[config.mk]
export PLATFORM = asap7
export DESIGN_NAME = qos_port_sched
export DESIGN_NICKNAME = d
export VERILOG_FILES = /design/src/rtl/qos_port_sched.sv
export SDC_FILE = /design/constraint.sdc
export NUM_CORES = 1
export LEC_CHECK = 0
export BUFFER_PORTS_ARGS = -buffer_cell BUFx2_ASAP7_75t_R
export CORE_AREA = 2 2 11.3 10.6
export CORNER = WC
export CTS_CLUSTER_SIZE = 10
export DETAILED_ROUTE_END_ITERATION = 8
export DIE_AREA = 0 0 13.3 12.6
export MAX_ROUTING_LAYER = M5
export PLACE_DENSITY_LB_ADDON = 0.08
export SYNTH_ARGS = -nofsm -noshare
export SYNTH_HDL_FRONTEND = slang
export SYNTH_SLANG_ARGS = --single-unit
export TNS_END_PERCENT = 20
[constraint.sdc]
# times in ps, capacitances in fF
create_clock -name clk -period 1332 [get_ports clk]
set_clock_uncertainty 10 [all_clocks]
set_input_delay 0 -clock clk [delete_from_list [all_inputs] [get_ports clk]]
set_output_delay 0 -clock clk [all_outputs]
set_load 10 [all_outputs]
[src/rtl/qos_port_sched.sv]
// Output-port arbiter with wormhole locking. The winner class is aged requesters
// first, then QoS requesters, then any requester, with a round-robin pick inside the class.
module qos_port_sched #(
  parameter int WIDTH   = 4,
  parameter int AGE_MAX = 15
) (
  input  logic                     clk,
  input  logic                     rst_n,
  input  logic [WIDTH-1:0]         req,
  input  logic [WIDTH-1:0]         qos,
  input  logic [WIDTH-1:0]         tail,
  input  logic                     out_ready,
  output logic [WIDTH-1:0]         gnt,
  output logic                     xfer,
  output logic                     busy,
  output logic [$clog2(WIDTH)-1:0] sel_idx
);

  localparam int IW = $clog2(WIDTH);
  localparam int AW = $clog2(AGE_MAX + 1);
  localparam logic [AW-1:0] AGE_TOP = AW'(AGE_MAX);

  typedef enum logic {IDLE, LOCKED} state_e;

  state_e           state_q, state_d;
  logic [WIDTH-1:0] gnt_q, gnt_d;
  logic [IW-1:0]    sel_q, sel_d, rr_q, rr_d;
  logic [AW-1:0]    age_q [WIDTH];
  logic [AW-1:0]    age_d [WIDTH];
  logic [WIDTH-1:0] aged, hi, cls;
  logic [IW-1:0]    win_idx;
  logic             win_vld;
  logic             own_xfer, tail_xfer;

  // Returns {found, index} of the first set bit at or above ptr, wrapping.
  // Scanning from the far end downward lets the nearest hit overwrite the others.
  function automatic logic [IW:0] rr_pick(input logic [WIDTH-1:0] vec,
                                          input logic [IW-1:0] ptr);
    logic [IW:0] res;
    int          idx;
    res = '0;
    for (int k = WIDTH - 1; k >= 0; k--) begin
      idx = int'(ptr) + k;
      if (idx >= WIDTH) idx = idx - WIDTH;
      if (vec[idx]) res = {1'b1, IW'(idx)};
    end
    return res;
  endfunction

  always_comb begin
    for (int i = 0; i < WIDTH; i++) aged[i] = req[i] && (age_q[i] == AGE_TOP);
    hi  = req & qos;
    cls = (|aged) ? aged : ((|hi) ? hi : req);
    {win_vld, win_idx} = rr_pick(cls, rr_q);
  end

  assign own_xfer  = (|(gnt_q & req)) & out_ready;
  assign tail_xfer = own_xfer & tail[sel_q];

  always_comb begin
    state_d = state_q;
    gnt_d   = gnt_q;
    sel_d   = sel_q;
    rr_d    = rr_q;
    case (state_q)
      IDLE: begin
        if (win_vld) begin
          state_d = LOCKED;
          gnt_d   = WIDTH'(1) << win_idx;
          sel_d   = win_idx;
        end
      end
      LOCKED: begin
        // Only the tail flit releases the port; nothing else can preempt the owner.
        if (tail_xfer) begin
          state_d = IDLE;
          gnt_d   = '0;
          sel_d   = '0;
          rr_d    = (sel_q == IW'(WIDTH - 1)) ? '0 : sel_q + 1'b1;
        end
      end
      default: state_d = IDLE;
    endcase
  end

  always_comb begin
    for (int i = 0; i < WIDTH; i++) begin
      age_d[i] = age_q[i];
      if (!req[i]) age_d[i] = '0;
      else if (state_q == IDLE && win_vld && win_idx == IW'(i)) age_d[i] = '0;
      else if (!gnt_q[i] && age_q[i] != AGE_TOP) age_d[i] = age_q[i] + 1'b1;
    end
  end

  always_ff @(posedge clk or negedge rst_n) begin
    if (!rst_n) begin
      state_q <= IDLE;
      gnt_q   <= '0;
      sel_q   <= '0;
      rr_q    <= '0;
      for (int i = 0; i < WIDTH; i++) age_q[i] <= '0;
    end else begin
      state_q <= state_d;
      gnt_q   <= gnt_d;
      sel_q   <= sel_d;
      rr_q    <= rr_d;
      for (int i = 0; i < WIDTH; i++) age_q[i] <= age_d[i];
    end
  end

  assign gnt     = gnt_q;
  assign sel_idx = sel_q;
  assign busy    = (state_q == LOCKED);
  assign xfer    = own_xfer;

endmodule

[asap7_excerpts/config.mk]
# Excerpt of asap7/config.mk
# A value set with ?= is a default, which the design's own settings replace.
export DONT_USE_CELLS          = *x1p*_ASAP7* *xp*_ASAP7*
export DONT_USE_CELLS          += SDF* ICG*
export MIN_ROUTING_LAYER       ?= M2
export MIN_CLK_ROUTING_LAYER   ?= M4
export MAX_ROUTING_LAYER       ?= M7
[asap7_excerpts/tech.lef]
# Excerpt of asap7/lef/asap7_tech_1x_201209.lef
LAYER M2
  TYPE ROUTING ;
  DIRECTION HORIZONTAL ;
  WIDTH 0.018 ;
  PITCH 0.045 0.036 ;
END M2
LAYER M3
  TYPE ROUTING ;
  DIRECTION VERTICAL ;
  PITCH 0.036 ;
  WIDTH 0.018 ;
END M3
LAYER M4
  TYPE ROUTING ;
  DIRECTION HORIZONTAL ;
  PITCH 0.048 ;
  WIDTH 0.024 ;
END M4
LAYER M5
  TYPE ROUTING ;
  DIRECTION VERTICAL ;
  PITCH 0.048 ;
  WIDTH 0.024 ;
END M5
LAYER M6
  TYPE ROUTING ;
  DIRECTION HORIZONTAL ;
  PITCH 0.064 ;
  WIDTH 0.032 ;
END M6
LAYER M7
  TYPE ROUTING ;
  DIRECTION VERTICAL ;
  PITCH 0.064 ;
  WIDTH 0.032 ;
  TYPE ROUTING ;
  DIRECTION VERTICAL ;
END M7
# Excerpt of asap7/lef/asap7sc7p5t_28_R_1x_220121a.lef
SITE asap7sc7p5t
  CLASS CORE ;
  SIZE 0.054 BY 0.270 ;
END asap7sc7p5t
[asap7_excerpts/setRC.tcl]
# Excerpt of asap7/setRC.tcl
# kohm/um and fF/um, for estimates until the routed wires are extracted.
set_layer_rc -layer M2 -resistance 4.62311E-02 -capacitance 1.84542E-01
set_layer_rc -layer M3 -resistance 3.63251E-02 -capacitance 1.53955E-01
set_layer_rc -layer M4 -resistance 2.03083E-02 -capacitance 1.89434E-01
set_layer_rc -layer M5 -resistance 1.93005E-02 -capacitance 1.71593E-01
set_layer_rc -layer M6 -resistance 1.18619E-02 -capacitance 1.76146E-01
set_layer_rc -layer M7 -resistance 1.25311E-02 -capacitance 1.47030E-01
set_wire_rc -signal -resistance 3.23151E-02 -capacitance 1.73323E-01
set_wire_rc -clock -resistance 5.13971E-02 -capacitance 1.44549E-01
[asap7_excerpts/cells.lib]
/* Parts of the Liberty data used for synthesis and timing (excerpt, values as in the source).
   Cells: for some kinds of gate, the type with the most total area after synthesis of the first
   run. It also covers part of the worst setup path after layout of the first run. Some of that
   path's arcs have their delay table, in full. Where several tables fit an arc's edges, the slowest
   sets its delay; tables that set no delay on this path are left out. The other tables are samples,
   cut to their first index points. All files have the units and conditions of the first. Other
   cells, attributes and tables are omitted. */
/* asap7/lib/NLDM/asap7sc7p5t_AO_RVT_SS_nldm_211120.lib.gz */
library (asap7sc7p5t_AO_RVT_SS_nldm_211120) {
  delay_model : table_lookup;
  capacitive_load_unit (1,ff);
  leakage_power_unit : "1pW";
  time_unit : "1ps";
  voltage_unit : "1V";
  nom_temperature : 100;
  nom_voltage : 0.63;
  operating_conditions (PVT_0P63V_100C) {
    process : 1;
    temperature : 100;
    voltage : 0.63;
  }
  lu_table_template (delay_template_7x7_x1) {
    variable_1 : input_net_transition;
    variable_2 : total_output_net_capacitance;
  }
  cell (AO21x1_ASAP7_75t_R) {
    area : 0.08748;
    leakage_power () {
      value : 1595.57;
    }
    pin (Y) {
      direction : output;
      function : "(A1 * A2) + (B)";
    }
    pin (A1) {
      direction : input;
      capacitance : 0.514506;
      rise_capacitance : 0.514506;
      fall_capacitance : 0.50706;
    }
    pin (A2) {
      direction : input;
      capacitance : 0.528252;
      rise_capacitance : 0.528014;
      fall_capacitance : 0.528252;
    }
    pin (B) {
      direction : input;
      capacitance : 0.529141;
      rise_capacitance : 0.525341;
      fall_capacitance : 0.529141;
    }
  }
  cell (AO32x1_ASAP7_75t_R) {
    area : 0.11664;
    pin (Y) {
      direction : output;
      function : "(A1 * A2 * A3) + (B1 * B2)";
      timing () {
        related_pin : "B2";
        timing_sense : positive_unate;
        timing_type : combinational;
        when : "(A1 * A2 * !A3 * B1)";
        cell_fall (delay_template_7x7_x1) {
          index_1 ("5, 10, 20, 40, 80, 160, 320");
          index_2 ("0.72, 1.44, 2.88, 5.76, 11.52, 23.04, 46.08");
          values ( \
            "42.9323, 48.2336, 56.9465, 72.187, 100.718, 156.754, 268.307", \
            "44.4481, 49.647, 58.4521, 73.6474, 102.145, 158.284, 269.819", \
            "47.0937, 52.4011, 61.1537, 76.3831, 104.921, 160.962, 272.519", \
            "53.621, 58.9036, 67.6824, 83.0006, 111.521, 167.487, 279.052", \
            "65.0846, 70.5443, 79.3017, 94.5786, 123.129, 179.145, 290.715", \
            "82.0286, 87.7715, 96.9908, 112.626, 141.536, 197.53, 309.071", \
            "104.2, 110.498, 120.296, 136.332, 165.185, 221.596, 333.37" \
          );
        }
      }
    }
    pin (A1) {
      direction : input;
      capacitance : 0.466978;
      rise_capacitance : 0.464106;
      fall_capacitance : 0.466978;
    }
    pin (A2) {
      direction : input;
      capacitance : 0.382854;
      rise_capacitance : 0.382854;
      fall_capacitance : 0.380172;
    }
    pin (A3) {
      direction : input;
      capacitance : 0.431154;
      rise_capacitance : 0.431154;
      fall_capacitance : 0.427334;
    }
    pin (B1) {
      direction : input;
      capacitance : 0.415392;
      rise_capacitance : 0.415392;
      fall_capacitance : 0.415157;
    }
    pin (B2) {
      direction : input;
      capacitance : 0.373094;
      rise_capacitance : 0.373094;
      fall_capacitance : 0.368904;
    }
  }
}
/* asap7/lib/NLDM/asap7sc7p5t_INVBUF_RVT_SS_nldm_220122.lib.gz */
library (asap7sc7p5t_INVBUF_RVT_SS_nldm_211120) {
  cell (INVx1_ASAP7_75t_R) {
    area : 0.04374;
    leakage_power () {
      value : 707.158;
    }
    pin (Y) {
      direction : output;
      function : "!A";
    }
    pin (A) {
      direction : input;
      capacitance : 0.578766;
      rise_capacitance : 0.578766;
      fall_capacitance : 0.578112;
    }
  }
}
/* asap7/lib/NLDM/asap7sc7p5t_OA_RVT_SS_nldm_211120.lib.gz */
library (asap7sc7p5t_OA_RVT_SS_nldm_211120) {
  cell (OA21x2_ASAP7_75t_R) {
    area : 0.10206;
    leakage_power () {
      value : 2495.68;
    }
    pin (Y) {
      direction : output;
      function : "(A1 * B) + (A2 * B)";
    }
    pin (A1) {
      direction : input;
      capacitance : 0.513005;
      rise_capacitance : 0.508331;
      fall_capacitance : 0.513005;
    }
    pin (A2) {
      direction : input;
      capacitance : 0.542924;
      rise_capacitance : 0.542924;
      fall_capacitance : 0.542145;
    }
    pin (B) {
      direction : input;
      capacitance : 0.531608;
      rise_capacitance : 0.531608;
      fall_capacitance : 0.525547;
    }
  }
}
/* asap7/lib/NLDM/asap7sc7p5t_SEQ_RVT_SS_nldm_220123.lib */
library (asap7sc7p5t_SEQ_RVT_SS_nldm_220123) {
  lu_table_template (delay_template_7x7) {
    variable_1 : input_net_transition;
    variable_2 : total_output_net_capacitance;
  }
  power_lut_template (passive_power_template_7x1) {
    variable_1 : input_transition_time;
  }
  cell (DFFASRHQNx1_ASAP7_75t_R) {
    area : 0.37908;
    leakage_power () {
      value : 4004.39;
    }
    pin (QN) {
      direction : output;
      function : "IQN";
      timing () {
        related_pin : "CLK";
        timing_sense : non_unate;
        timing_type : rising_edge;
        cell_fall (delay_template_7x7) {
          index_1 ("5, 10, 20, 40, 80, 160, 320");
          index_2 ("0.72, 1.44, 2.88, 5.76, 11.52, 23.04, 46.08");
          values ( \
            "80.3453, 89.6984, 103.894, 124.444, 157.11, 215.258, 327.35", \
            "82.1774, 91.5516, 105.75, 126.286, 158.988, 217.08, 329.112", \
            "85.879, 95.2297, 109.433, 129.978, 162.66, 220.817, 332.963", \
            "92.7843, 102.134, 116.347, 136.878, 169.595, 227.733, 339.94", \
            "103.8, 113.186, 127.4, 147.952, 180.674, 238.76, 350.848", \
            "119.48, 128.851, 143.06, 163.615, 196.357, 254.443, 366.515", \
            "141.763, 151.05, 165.217, 185.76, 218.484, 276.574, 388.898" \
          );
        }
      }
    }
    pin (CLK) {
      direction : input;
      capacitance : 0.433982;
      rise_capacitance : 0.433982;
      fall_capacitance : 0.433396;
      internal_power () {
        when : "(!D * !RESETN * !SETN * !QN)";
        rise_power (passive_power_template_7x1) {
          index_1 ("5, 10");
          values ( \
            "0.212268, 0.210696" \
          );
        }
      }
    }
    pin (D) {
      direction : input;
      capacitance : 0.527811;
      rise_capacitance : 0.527811;
      fall_capacitance : 0.521693;
    }
    pin (RESETN) {
      direction : input;
      capacitance : 0.704025;
      rise_capacitance : 0.704025;
      fall_capacitance : 0.701066;
    }
    pin (SETN) {
      direction : input;
      capacitance : 1.02641;
      rise_capacitance : 1.02641;
      fall_capacitance : 1.0259;
    }
    ff (IQN,IQNN) {
      clear : "!SETN";
      clocked_on : "CLK";
      next_state : "!D";
      preset : "!RESETN";
    }
  }
}
/* asap7/lib/NLDM/asap7sc7p5t_SIMPLE_RVT_SS_nldm_211120.lib.gz */
library (asap7sc7p5t_SIMPLE_RVT_SS_nldm_211120) {
  lu_table_template (delay_template_7x7_x1) {
    variable_1 : input_net_transition;
    variable_2 : total_output_net_capacitance;
  }
  cell (AND3x1_ASAP7_75t_R) {
    area : 0.08748;
    leakage_power () {
      value : 1507.8;
    }
    pin (Y) {
      direction : output;
      function : "(A * B * C)";
    }
    pin (A) {
      direction : input;
      capacitance : 0.548668;
      rise_capacitance : 0.547046;
      fall_capacitance : 0.548668;
    }
    pin (B) {
      direction : input;
      capacitance : 0.511133;
      rise_capacitance : 0.511133;
      fall_capacitance : 0.501984;
    }
    pin (C) {
      direction : input;
      capacitance : 0.510343;
      rise_capacitance : 0.510343;
      fall_capacitance : 0.499426;
    }
  }
  cell (OR2x2_ASAP7_75t_R) {
    area : 0.08748;
    pin (Y) {
      direction : output;
      function : "(A) + (B)";
      timing () {
        related_pin : "A";
        timing_sense : positive_unate;
        timing_type : combinational;
        cell_fall (delay_template_7x7_x1) {
          index_1 ("5, 10, 20, 40, 80, 160, 320");
          index_2 ("1.44, 2.88, 5.76, 11.52, 23.04, 46.08, 92.16");
          values ( \
            "35.482, 40.6937, 49.3193, 64.3653, 92.7919, 148.784, 260.431", \
            "36.8618, 42.101, 50.722, 65.7727, 94.2038, 150.192, 261.849", \
            "39.4118, 44.6492, 53.2617, 68.3489, 96.7655, 152.782, 264.424", \
            "44.2834, 49.4875, 58.1488, 73.2201, 101.653, 157.664, 269.293", \
            "52.104, 57.5934, 66.4009, 81.6684, 110.13, 166.133, 277.745", \
            "62.4248, 68.1651, 77.5249, 93.1923, 121.838, 177.845, 289.44", \
            "75.6178, 81.9792, 91.8812, 108.094, 137.037, 193.357, 305.081" \
          );
        }
      }
    }
    pin (A) {
      direction : input;
      capacitance : 0.473034;
      rise_capacitance : 0.464643;
      fall_capacitance : 0.473034;
    }
    pin (B) {
      direction : input;
      capacitance : 0.486821;
      rise_capacitance : 0.486821;
      fall_capacitance : 0.485815;
    }
  }
}
* Cells and area after synthesis of the first run, for the excerpt's cell types *
cells by type
  library cell      number  area (um2)
  DFFASRHQNx1       25      9.477
  AO21x1            22      1.925
  OA21x2            18      1.837
  INVx1             29      1.268
  AND3x1            12      1.050
  AO32x1            7       0.816
  OR2x2             5       0.437
  other types (24)  89      9.812
  all cells         207     26.623

* Cell delays on the worst setup path of the routed design of the first run *
With extracted wires. A load is pins plus wire; the timer also models wire resistance, so a delay can differ from the table's value at that load.

start of the path
  path kind = register to register
  clock arrival at the launching flip-flop = 74.1 ps

arc by arc
  library cell  arc        edges         wire delay to the input (ps)  input transition (ps)  output load (fF)  arc delay (ps)  output arrival (ps)
  DFFASRHQNx1   CLK -> QN  rise -> fall  0.0                           66.1                   3.73              129.5           203.6
  OR2x2         A -> Y     fall -> fall  0.4                           69.9                   2.14              52.7            256.6
  OR4x1         D -> Y     fall -> fall  0.1                           22.5                   1.87              69.3            326.1
  AND4x1        B -> Y     fall -> fall  0.3                           35.7                   6.03              58.5            384.9
  AO21x1        A1 -> Y    fall -> fall  0.6                           68.5                   2.95              59.4            444.9
  AO32x1        B2 -> Y    fall -> fall  0.2                           38.8                   2.52              65.0            510.1
  AOI21x1       B -> Y     fall -> rise  0.1                           36.6                   8.05              71.1            581.3
  AO32x1        B1 -> Y    rise -> rise  1.5                           129.0                  0.83              64.5            647.2

end of the path
  arrival = 647.3 ps
  data required time = 1367.8 ps
  setup slack = 720.4 ps

==> impl_results.md, run 1 <==
- Status: finished with violations
- Failing checks: hold timing
- Sequential power share: 36.8%
- Vias per cell: 6.70
- Ant. Diodes: 0
- Adder-cell share of the synthesized area: 0%
- P_sw: 0.0000373 W
- Share of layout cells above drive strength 1: 31.7%
- Vias in the first global route: 1923
- Layout Nets: 265
- Io pins: 23
- Setup-failing EPs final: 0
- Critical Path Fanout Max: 11
- Synth warn: 1
- CP cell instances: OR2x2, OR4x1, AND4x1, AO21x1, AO32x1, AOI21x1, AO32x1
- Post-CTS Resized: 0
- CTS H-tree lvls: 1
- Vias after detailed routing: 2085
- Detailed placer's ending HPWL: 457 um
- Clk root buf: BUFx2
- GRT Total Usage: 5.47%
- Initial Util: 34.4%
- Worst slew pin tran: 169 ps
- Fmax: 1640 MHz
- Routed wl M3: 282 um
- Port bufs: 22
- Full die area: 168 um^2
- Most common library cell in the layout ignoring fill and taps: BUFx2
- RD Place Congestion: 0.640
- Simple-gate portion of the synthesized area: 20.7%
- Iteration count of the initial detailed-routing pass: 3
- First-pass GRT wire length: 941 um
- Crit path kind: reg2reg
- CP peak stage delay: 129 ps
- Filler cells: 419
- Hold Path Class: in2async
- Post-synthesis sequential area ratio: 35.6%
- Core area: 77.3 um^2
- TritonCTS Sinks: 25
- Power share of the clock group: 9.2%
- Slew Limit Fails: 0
- Die Ht: 12.6 um
- ANT nets after route: 0
- Final setup TNS: 0 ps
- Initial drt markers: 65
- Rel. slew slack: 47.3%
- Chip width: 13.3 um
- Slowest cell on crit path: DFFASRHQNx1
- Synth Area per Inst: 0.129 um^2
- # rows: 31
- Multi-input gate area: 14.2 um^2
- Count of cell types in the netlist: 31
- Largest net degree at the start of global routing: 26
- Fin crit period: 612 ps
- Main combinational cell family by area after synthesis: compound AO/OA/AOI/OAI gates
- Synthesized area: 26.6 um^2
- Number of remaining DRC errors: 0
- CP required: 1368 ps
- Fraction of power spent switching nets: 45.6%
- Cell mode on critical path: AO32x1
- Final Cycle Share: 45.9%
- Overflow after GRT: 0
- Drt wl/cell: 1.88 um
- Cell Pwr Density: 2680 mW/mm^2
- Clock latency on the worst-skew pair: 74 ps
- Area growth syn-to-layout: 14.8%
- Clk slew on worst S/H paths: 66 ps
- Clk buf depth: 2
- CP Capture Type: flop
- Pleak: 286 nW
- Worst path arrival time: 647 ps
- Gate power share: 54.1%
- Total wire length: 586 um
- Finished Core Util: 39.6%
- Post-Syn Instances: 207
- Max cap viols: 0
- M2 Wirelength: 237 um
- Final-report hold violation count: 9
- Maximum vdd drop: 0.681 mV
- RSZ-0062 raised after global routing: no
- Fin Hold WS: -1.29 ps
- Internal power: 0.0000442 W
- CP Launch Type: flop
- Most frequent cells in the layout: BUFx2 (37), INVx1 (29), DFFASRHQNx1 (25), TIEHIx1 (25), AO21x1 (22)
- Compound-cell area share of the yosys netlist: 31.3%
- Yosys reg bits: 25
- TritonCTS Buffers: 3
- CTS tree: done
- Reg area: 9.48 um^2
- WL M4: 37 um
- XOR/XNOR share of the synthesized area: 1.20%
- Start point of the critical path: age_q[12]
- RR Startpoint: age_q[12]
==> timing repair <==
item | in CTS | in global routing
endpoints found under the hold margin | 36 | 0
setup buffers | 0 | 0
hold buffers | 11 | 0
==> final cells by class <==
type | count | area share, %
Tie cell | 25 | 3.58
Sequential cell | 25 | 31.0
Clock buffer | 4 | 0.954
Timing Repair Buffer | 33 | 7.87
Inverter | 30 | 4.34
Multi-Input combinational cell | 132 | 46.4
Tap cell | 62 | 5.91
==> sequential cells by signal, summed over array words and instances (netlist names) <==
signal and flops:
sel_idx 2, age_q 16, gnt 4, rr_q 2
busy 1
==> kinds of logic after synthesis <==
kind of cell / count (synthesis)
other: 1
xor gates and xnor gates: 2
buffers and inverters: 49
AOI/OAI and AO/OA: 73
DFF: 25
and+or+nand+nor: 57
==> layer usage <==
layer  vias to the layer above  GRT usage, %  share of wire (%)
M1                         804             -                  -
M2                        1159          9.60                 40
M3                         100          8.25                 48
M4                          22          1.19                6.3
M5                           0          1.38                4.9
M6                           0             -                  0
M7                           -             -                  0
==> per-stage QoR <==
step	std cells	total power, W	worst slack [ps]	cell area (um^2)
after floorplan	231	0.0000710	750	27.7
after global placement	296	0.0000748	736	29.5
after detailed placement	296	0.0000743	732	29.5
after CTS	311	0.0000822	723	30.6
after global routing	311	0.0000855	701	30.6
final	311	0.0000819	720	30.6
==> synth_stat cells <==
cell / n / area share [%]
OR4x1: 6 / 2.3
AO21x1: 22 / 7.2
OA211x2: 6 / 2.6
OA21x2: 18 / 6.9
NAND2x1: 5 / 1.6
AND4x1: 9 / 3.5
AO22x1: 4 / 2.0
NOR2x1: 5 / 1.6
OR3x1: 2 / 0.66
OR2x2: 5 / 1.6
OAI21x1: 4 / 1.8
AO32x1: 7 / 3.1
OA22x2: 1 / 0.55
OA31x2: 4 / 3.3
AO211x2: 1 / 0.88
NOR3x1: 1 / 0.60
AND2x2: 4 / 1.3
BUFx6f: 2 / 1.1
BUFx3: 5 / 1.6
AOI221x1: 1 / 0.77
AOI21x1: 4 / 1.8
TIEHIx1: 1 / 0.16
AND3x1: 12 / 3.9
INVx1: 29 / 4.8
XOR2x2: 2 / 1.2
OR5x1: 7 / 3.1
DFFASRHQNx1: 25 / 36
BUFx2: 12 / 3.3
INVx2: 1 / 0.22
AOI22x1: 1 / 0.55
AND5x1: 1 / 0.44
==> worst paths after layout <==
kind,endpoint,slack (ps),depth (start not counted)
max in group asynchronous,age_q[9],1265,4
max,sel_idx[0],720,7
min reg2reg,busy,108,1
max reg2reg,sel_idx[0],720,7
min,gnt[3],-1,4
min in group clk,age_q[14],8,4
==> worst max-delay path, delay by kind of cell (launching register included) <==
kind | cells | cell delay [ps]
and+or+nand+nor | 3 | 180
DFF | 1 | 129
AOI/OAI and AO/OA | 4 | 260
==> power groups by stage <==
stage | clock network (W) | registers [W] | logic, W
6_report | 0.00000749 | 0.0000301 | 0.0000443
5_1_grt | 0.00000821 | 0.0000307 | 0.0000466
4_1_cts | 0.00000778 | 0.0000300 | 0.0000444
3_5_place_dp | 0 | 0.0000305 | 0.0000439
3_3_place_gp | 0 | 0.0000306 | 0.0000442
2_1_floorplan | 0 | 0.0000284 | 0.0000425
Power figures use the tool's default switching activity.
==> inputs of run 2 (changes only) <==
- clock period: 1332 -> 580 ps (I/O delays scaled with it)
==> run 2 against run 1 <==
Net effect:
- the flow now finishes without violations
- maximum frequency grew 7.6%
- sequential power grew 120%
- utilization grew 1.1 points
- final cell count grew 3.2%
- setup slack lost 710 ps
- final area grew 2.8%
- die area is the same
- non-clock buffer count grew 10
- hold slack gained 6.6 ps
- clock power grew 140%
- combinational power grew 150%
- wire length grew 5.5%
==> impl_results.md, run 2 (same netlist as run 1, synthesis figures left out) <==
- Clk root buf: BUFx2
- Clk slew on worst S/H paths: 73 ps (+7 ps)
- Worst slew pin tran: 180 ps (+11.0 ps)
- Area growth syn-to-layout: 18.0%
- Max cap viols: 0 (unchanged)
- Drt wl/cell: 1.93 um (+2.2%)
- ANT nets after route: 0 (unchanged)
- Max reg flops: 16 (unchanged)
- Fin crit period: 568 ps (-43.4 ps)
- Vias after detailed routing: 2181 (+4.6%)
- CP Launch Type: flop
- Vias per cell: 6.79 (+1.3%)
- Core area: 77.3 um^2 (unchanged)
- Final setup TNS: 0 ps (unchanged)
- Pleak: 304 nW (+6.1%)
- Fin Hold WS: 5.33 ps (+6.62 ps)
- Total wire length: 618 um (+5.5%)
- Rel. slew slack: 43.9% (-3.4 points)
- Slew Limit Fails: 0 (unchanged)
- Most frequent cells in the layout: BUFx2 (44), INVx1 (29), DFFASRHQNx1 (25), TIEHIx1 (25), AO21x1 (22)
- Vias in the first global route: 1988 (+3.4%)
- Maximum vdd drop: 1.33 mV (+95%)
- Final Cycle Share: 98.0% (+52 points)
- CP Capture Type: flop
- Clock latency on the worst-skew pair: 77 ps (+3 ps)
- Critical Path Fanout Max: 8 (-3)
- First-pass GRT wire length: 963 um (+2.3%)
- Multi-input gate area: 14.2 um^2 (+0.10%)
- GRT Total Usage: 5.69% (+0.22 points)
- Die Ht: 12.6 um (unchanged)
- Most common library cell in the layout ignoring fill and taps: BUFx2
- Overflow after GRT: 0 (unchanged)
- Hold Path Class: in2reg
- Worst path arrival time: 636 ps (-12 ps)
- TritonCTS Buffers: 3 (unchanged)
- Port bufs: 22 (unchanged)
- CTS tree: done
- Full die area: 168 um^2 (unchanged)
- CTS H-tree lvls: 1 (unchanged)
- Final-report hold violation count: 0 (-9)
- RSZ-0062 raised after global routing: no
- Chip width: 13.3 um (unchanged)
- Start point of the critical path: age_q[12]
- Status: finished clean
- Detailed placer's ending HPWL: 482 um (+5.4%)
- Filler cells: 417 (-0.48%)
- Initial drt markers: 58 (-11%)
- Largest register by flop count: age_q
- Io pins: 23 (unchanged)
- # rows: 31 (unchanged)
- Reg area: 9.48 um^2 (unchanged)
- RR Startpoint: age_q[12]
- Layout Nets: 275 (+3.8%)
- Setup-failing EPs final: 0 (unchanged)
- RD Place Congestion: 0.634 (-0.86%)
- Ant. Diodes: 0 (unchanged)
- Share of layout cells above drive strength 1: 34.7% (+3.0 points)
- TritonCTS Sinks: 25 (unchanged)
- Initial Util: 34.4% (unchanged)
- Iteration count of the initial detailed-routing pass: 3 (unchanged)
- Crit path kind: reg2reg
- Cell Pwr Density: 6190 mW/mm^2 (+130%)
- Hold_sp: req[0]
- CP required: 647 ps (-720 ps)
- Clk buf depth: 2 (unchanged)
- Fmax: 1760 MHz (+7.6%)
- Largest net degree at the start of global routing: 26 (unchanged)
- Number of remaining DRC errors: 0 (unchanged)
==> run 2: critical path, cell delays in order, from the launching register on <==
cell,delay [ps]
DFFASRHQNx1,108
OR2x2,48
OR4x1,67
AND4x1,62
AO21x1,56
AO22x1,49
OR5x2,105
OA211x2,61
==> run 2: final timing paths <==
kind / depth (start not counted) / slack (ps) / end
min in group asynchronous: 5 / 21 / age_q[15]
worst max register to register: 7 / 12 / age_q[4]
worst min-delay path: 4 / 5 / age_q[14]
worst min register to register: 1 / 114 / busy
worst max-delay path: 7 / 12 / age_q[4]
max in group asynchronous: 5 / 491 / age_q[10]
==> run 2: timing repair <==
action                     4_1_cts  5_1_grt
setup endpoints to repair        1        3
resized for setup                0        1
hold endpoints to repair        36        0
hold buffers                    10        0
cloned                           0        0
setup buffers                    2        0
==> run 2: layout make-up <==
class                   instances  area share (%)
well taps                      62            5.75
multi-input cells             132            45.2
clock inverters                 1           0.278
clock buffers                   3           0.696
tie cells                      25            3.48
repair buffers                 43            10.3
flip-flops and latches         25            30.2
inverters                      30            4.22
==> run 2: routing by layer <==
metal  up-vias  GRT usage (%)  wire [um]
M7           -              -          0
M6           0              -          0
M5           0           1.76         34
M4          28          0.819         33
M3         112           8.76        303
M2        1217           9.85        248
M1         824              -          -
==> run 2: where the power goes <==
part	total (W)	switching, W	internal, W
clock network	0.0000181	0.0000131	0.00000500
logic	0.000109	0.0000591	0.0000494
registers	0.0000676	0.0000167	0.0000508
total	0.000194	0.0000889	0.000105
==> run 2: through the flow <==
step	utilization [%]	std cells	power [W]	instance area, um^2	worst slack [ps]
2_1_floorplan	-	231	0.000163	27.7	4.14
3_3_place_gp	39.0	305	0.000175	30.1	11.5
3_5_place_dp	39.0	305	0.000174	30.1	9.24
4_1_cts	40.6	321	0.000195	31.4	7.58
5_1_grt	40.7	321	0.000203	31.4	0.719
6_report	40.7	321	0.000194	31.4	11.9
==> inputs of run 3 (changes only) <==
- CTS_BUF_LIST: not set -> BUFx4_ASAP7_75t_R BUFx8_ASAP7_75t_R
- GPL_TIMING_DRIVEN: not set -> 0
==> run 3 against run 2 <==
Net effect:
- combinational power increased by 17%
- non-clock buffer count increased by 18
- flip-flop and latch count unchanged
- clock power increased by 20%
- clock-buffer cell count increased by 1
- final area increased by 6.4%
- die area unchanged
- highest routed layer unchanged
- sequential power decreased by 4.6%
==> impl_results.md, run 3 (same netlist as run 1, synthesis figures left out) <==
- Finished Core Util: 43.3% (+2.6 points)
- Worst path arrival time: 635 ps (about the same)
- Setup-failing EPs final: 0 (unchanged)
- Reg2Reg Setup Slack: 14 ps (+2 ps)
- Clk root buf: BUFx4
- Vias in the first global route: 2031 (+2.2%)
- Rel. slew slack: 46.3% (+2.4 points)
- CP Launch Type: flop
- Overflow after GRT: 0 (unchanged)
- # rows: 31 (unchanged)
- Final setup TNS: 0 ps (unchanged)
- Area growth syn-to-layout: 25.6%
- Core area: 77.3 um^2 (unchanged)
- Final worst setup slack: 14.2 ps (+2.35 ps)
- Hold Path Class: in2async
- Maximum vdd drop: 1.27 mV (-4.5%)
- Pleak: 347 nW (+14%)
- Ant. Diodes: 0 (unchanged)
- Status: finished clean
- Layout Nets: 293 (+6.5%)
- Slew Limit Fails: 0 (unchanged)
- Cell Pwr Density: 6400 mW/mm^2 (+3.5%)
- CTS H-tree lvls: 1 (unchanged)
- Worst slew pin tran: 172 ps (-7.57 ps)
- Initial Util: 34.4% (unchanged)
- Critical Path Fanout Max: 8 (unchanged)
- Full die area: 168 um^2 (unchanged)
- Largest net degree at the start of global routing: 26 (unchanged)
- Vias after detailed routing: 2211 (+1.4%)
- Pre-CTS WS: -44.3 ps (-53.6 ps)
- Number of remaining DRC errors: 0 (unchanged)
- TritonCTS Sinks: 25 (unchanged)
- ANT nets after route: 0 (unchanged)
- Vias per cell: 6.52 (-4.0%)
- RR Startpoint: age_q[5]
- Chip width: 13.3 um (unchanged)
- Fmax: 1770 MHz (+0.42%)
- RD Place Congestion: 0.594 (-6.3%)
- R2R depth: 9 (+2)
- CTS tree: done
- Max cap viols: 0 (unchanged)
- First-pass GRT wire length: 969 um (+0.62%)
- Clk buf depth: 2 (unchanged)
- Die Ht: 12.6 um (unchanged)
- CP Capture Type: flop
- Initial drt markers: 44 (-24%)
- TritonCTS Buffers: 3 (unchanged)
- Most common library cell in the layout ignoring fill and taps: BUFx2
- RSZ-0062 raised after global routing: no
- GRT Total Usage: 5.64% (-0.053 points)
- Crit path kind: reg2reg
- Io pins: 23 (unchanged)
- Clk slew on worst S/H paths: 40 ps (-33 ps)
- Fin crit period: 566 ps (-2.35 ps)
- Most frequent cells in the layout: BUFx2 (49), INVx1 (29), DFFASRHQNx1 (25), TIEHIx1 (25), AO21x1 (21)
- Max reg flops: 16 (unchanged)
- Drt wl/cell: 1.85 um (-4.1%)
- CP required: 649 ps (+2 ps)
- Port bufs: 20 (-9.1%)
- Largest register by flop count: age_q
- Total wire length: 626 um (+1.3%)
- Clock latency on the worst-skew pair: 78 ps (about the same)
- Final Cycle Share: 97.5% (-0.40 points)
- Detailed placer's ending HPWL: 464 um (-3.9%)
- Reg-to-reg endpoint: age_q[4]
- Iteration count of the initial detailed-routing pass: 3 (unchanged)
- Final-report hold violation count: 0 (unchanged)
- Share of layout cells above drive strength 1: 39.7% (+5.0 points)
## run 3: layer usage
layer  vias up  global-route usage, %  wire (um)
M1         860                      -          -
M2        1248                   9.50        259
M3          79                   8.94        313
M4          24                  0.936         23
M5           0                   1.57         29
M6           0                      -          0
M7           -                      -          0
## run 3: layout make-up
cell class,instances,area [um^2]
Buffer,19,1.78
Clock buffer,4,0.408
Fill cell,441,43.9
Inverter,30,1.33
Multi-Input combinational cell,132,14.4
Sequential cell,25,9.48
Tap cell,62,1.81
Tie cell,25,1.09
Timing Repair Buffer,42,3.16
## run 3: timing repair
| item | CTS | global route |
|---|---|---|
| pin swaps | 1 | 7 |
| endpoints found under the hold margin | 32 | 0 |
| setup endpoints to repair | 19 | 9 |
| hold buffers | 7 | 0 |
| setup buffers | 6 | 9 |
| gates resized for setup | 5 | 4 |
## run 3: metrics by stage
| stage | instances | total power [W] | hold slack (ps) | cell area, um^2 |
|---|---|---|---|---|
| floorplan | 231 | 0.000163 | -38.2 | 27.7 |
| global placement | 313 | 0.000181 | 31.6 | 30.9 |
| detailed placement | 313 | 0.000181 | 31.5 | 30.9 |
| CTS | 330 | 0.000210 | 0.983 | 32.5 |
| global route | 339 | 0.000223 | 2.16 | 33.4 |
| finish | 339 | 0.000214 | 1.40 | 33.4 |
## run 3: worst max path at each step
stage | from | endpoint | slack [ps] | cells after the start
2_1_floorplan | age_q[12] | sel_idx[0] | 4 | 10
3_3_place_gp | age_q[12] | sel_idx[0] | -45 | 10
3_5_place_dp | age_q[12] | sel_idx[0] | -44 | 10
4_1_cts | age_q[12] | gnt[1] | -0.7 | 10
5_1_grt | age_q[9] | sel_idx[1] | 0.1 | 9
6_report | age_q[5] | age_q[4] | 14 | 9
## run 3: worst max-delay path: stages, from the launching register on
cell and delay, ps:
DFFASRHQNx1 117, OR5x1 95, AND4x1 40, BUFx6f 32, AO21x1 43, AO22x2 45
OR5x1 70, BUFx6f 35, OA211x2 49, BUFx3 29
## run 3: report_power, final
| part | total, W | leakage [nW] | internal, W | switching, W |
|---|---|---|---|---|
| clock | 0.0000217 | 6.60 | 0.00000973 | 0.0000120 |
| combinational | 0.000128 | 289 | 0.0000616 | 0.0000660 |
| sequential | 0.0000645 | 51.9 | 0.0000509 | 0.0000136 |
| total | 0.000214 | 347 | 0.000122 | 0.0000915 |
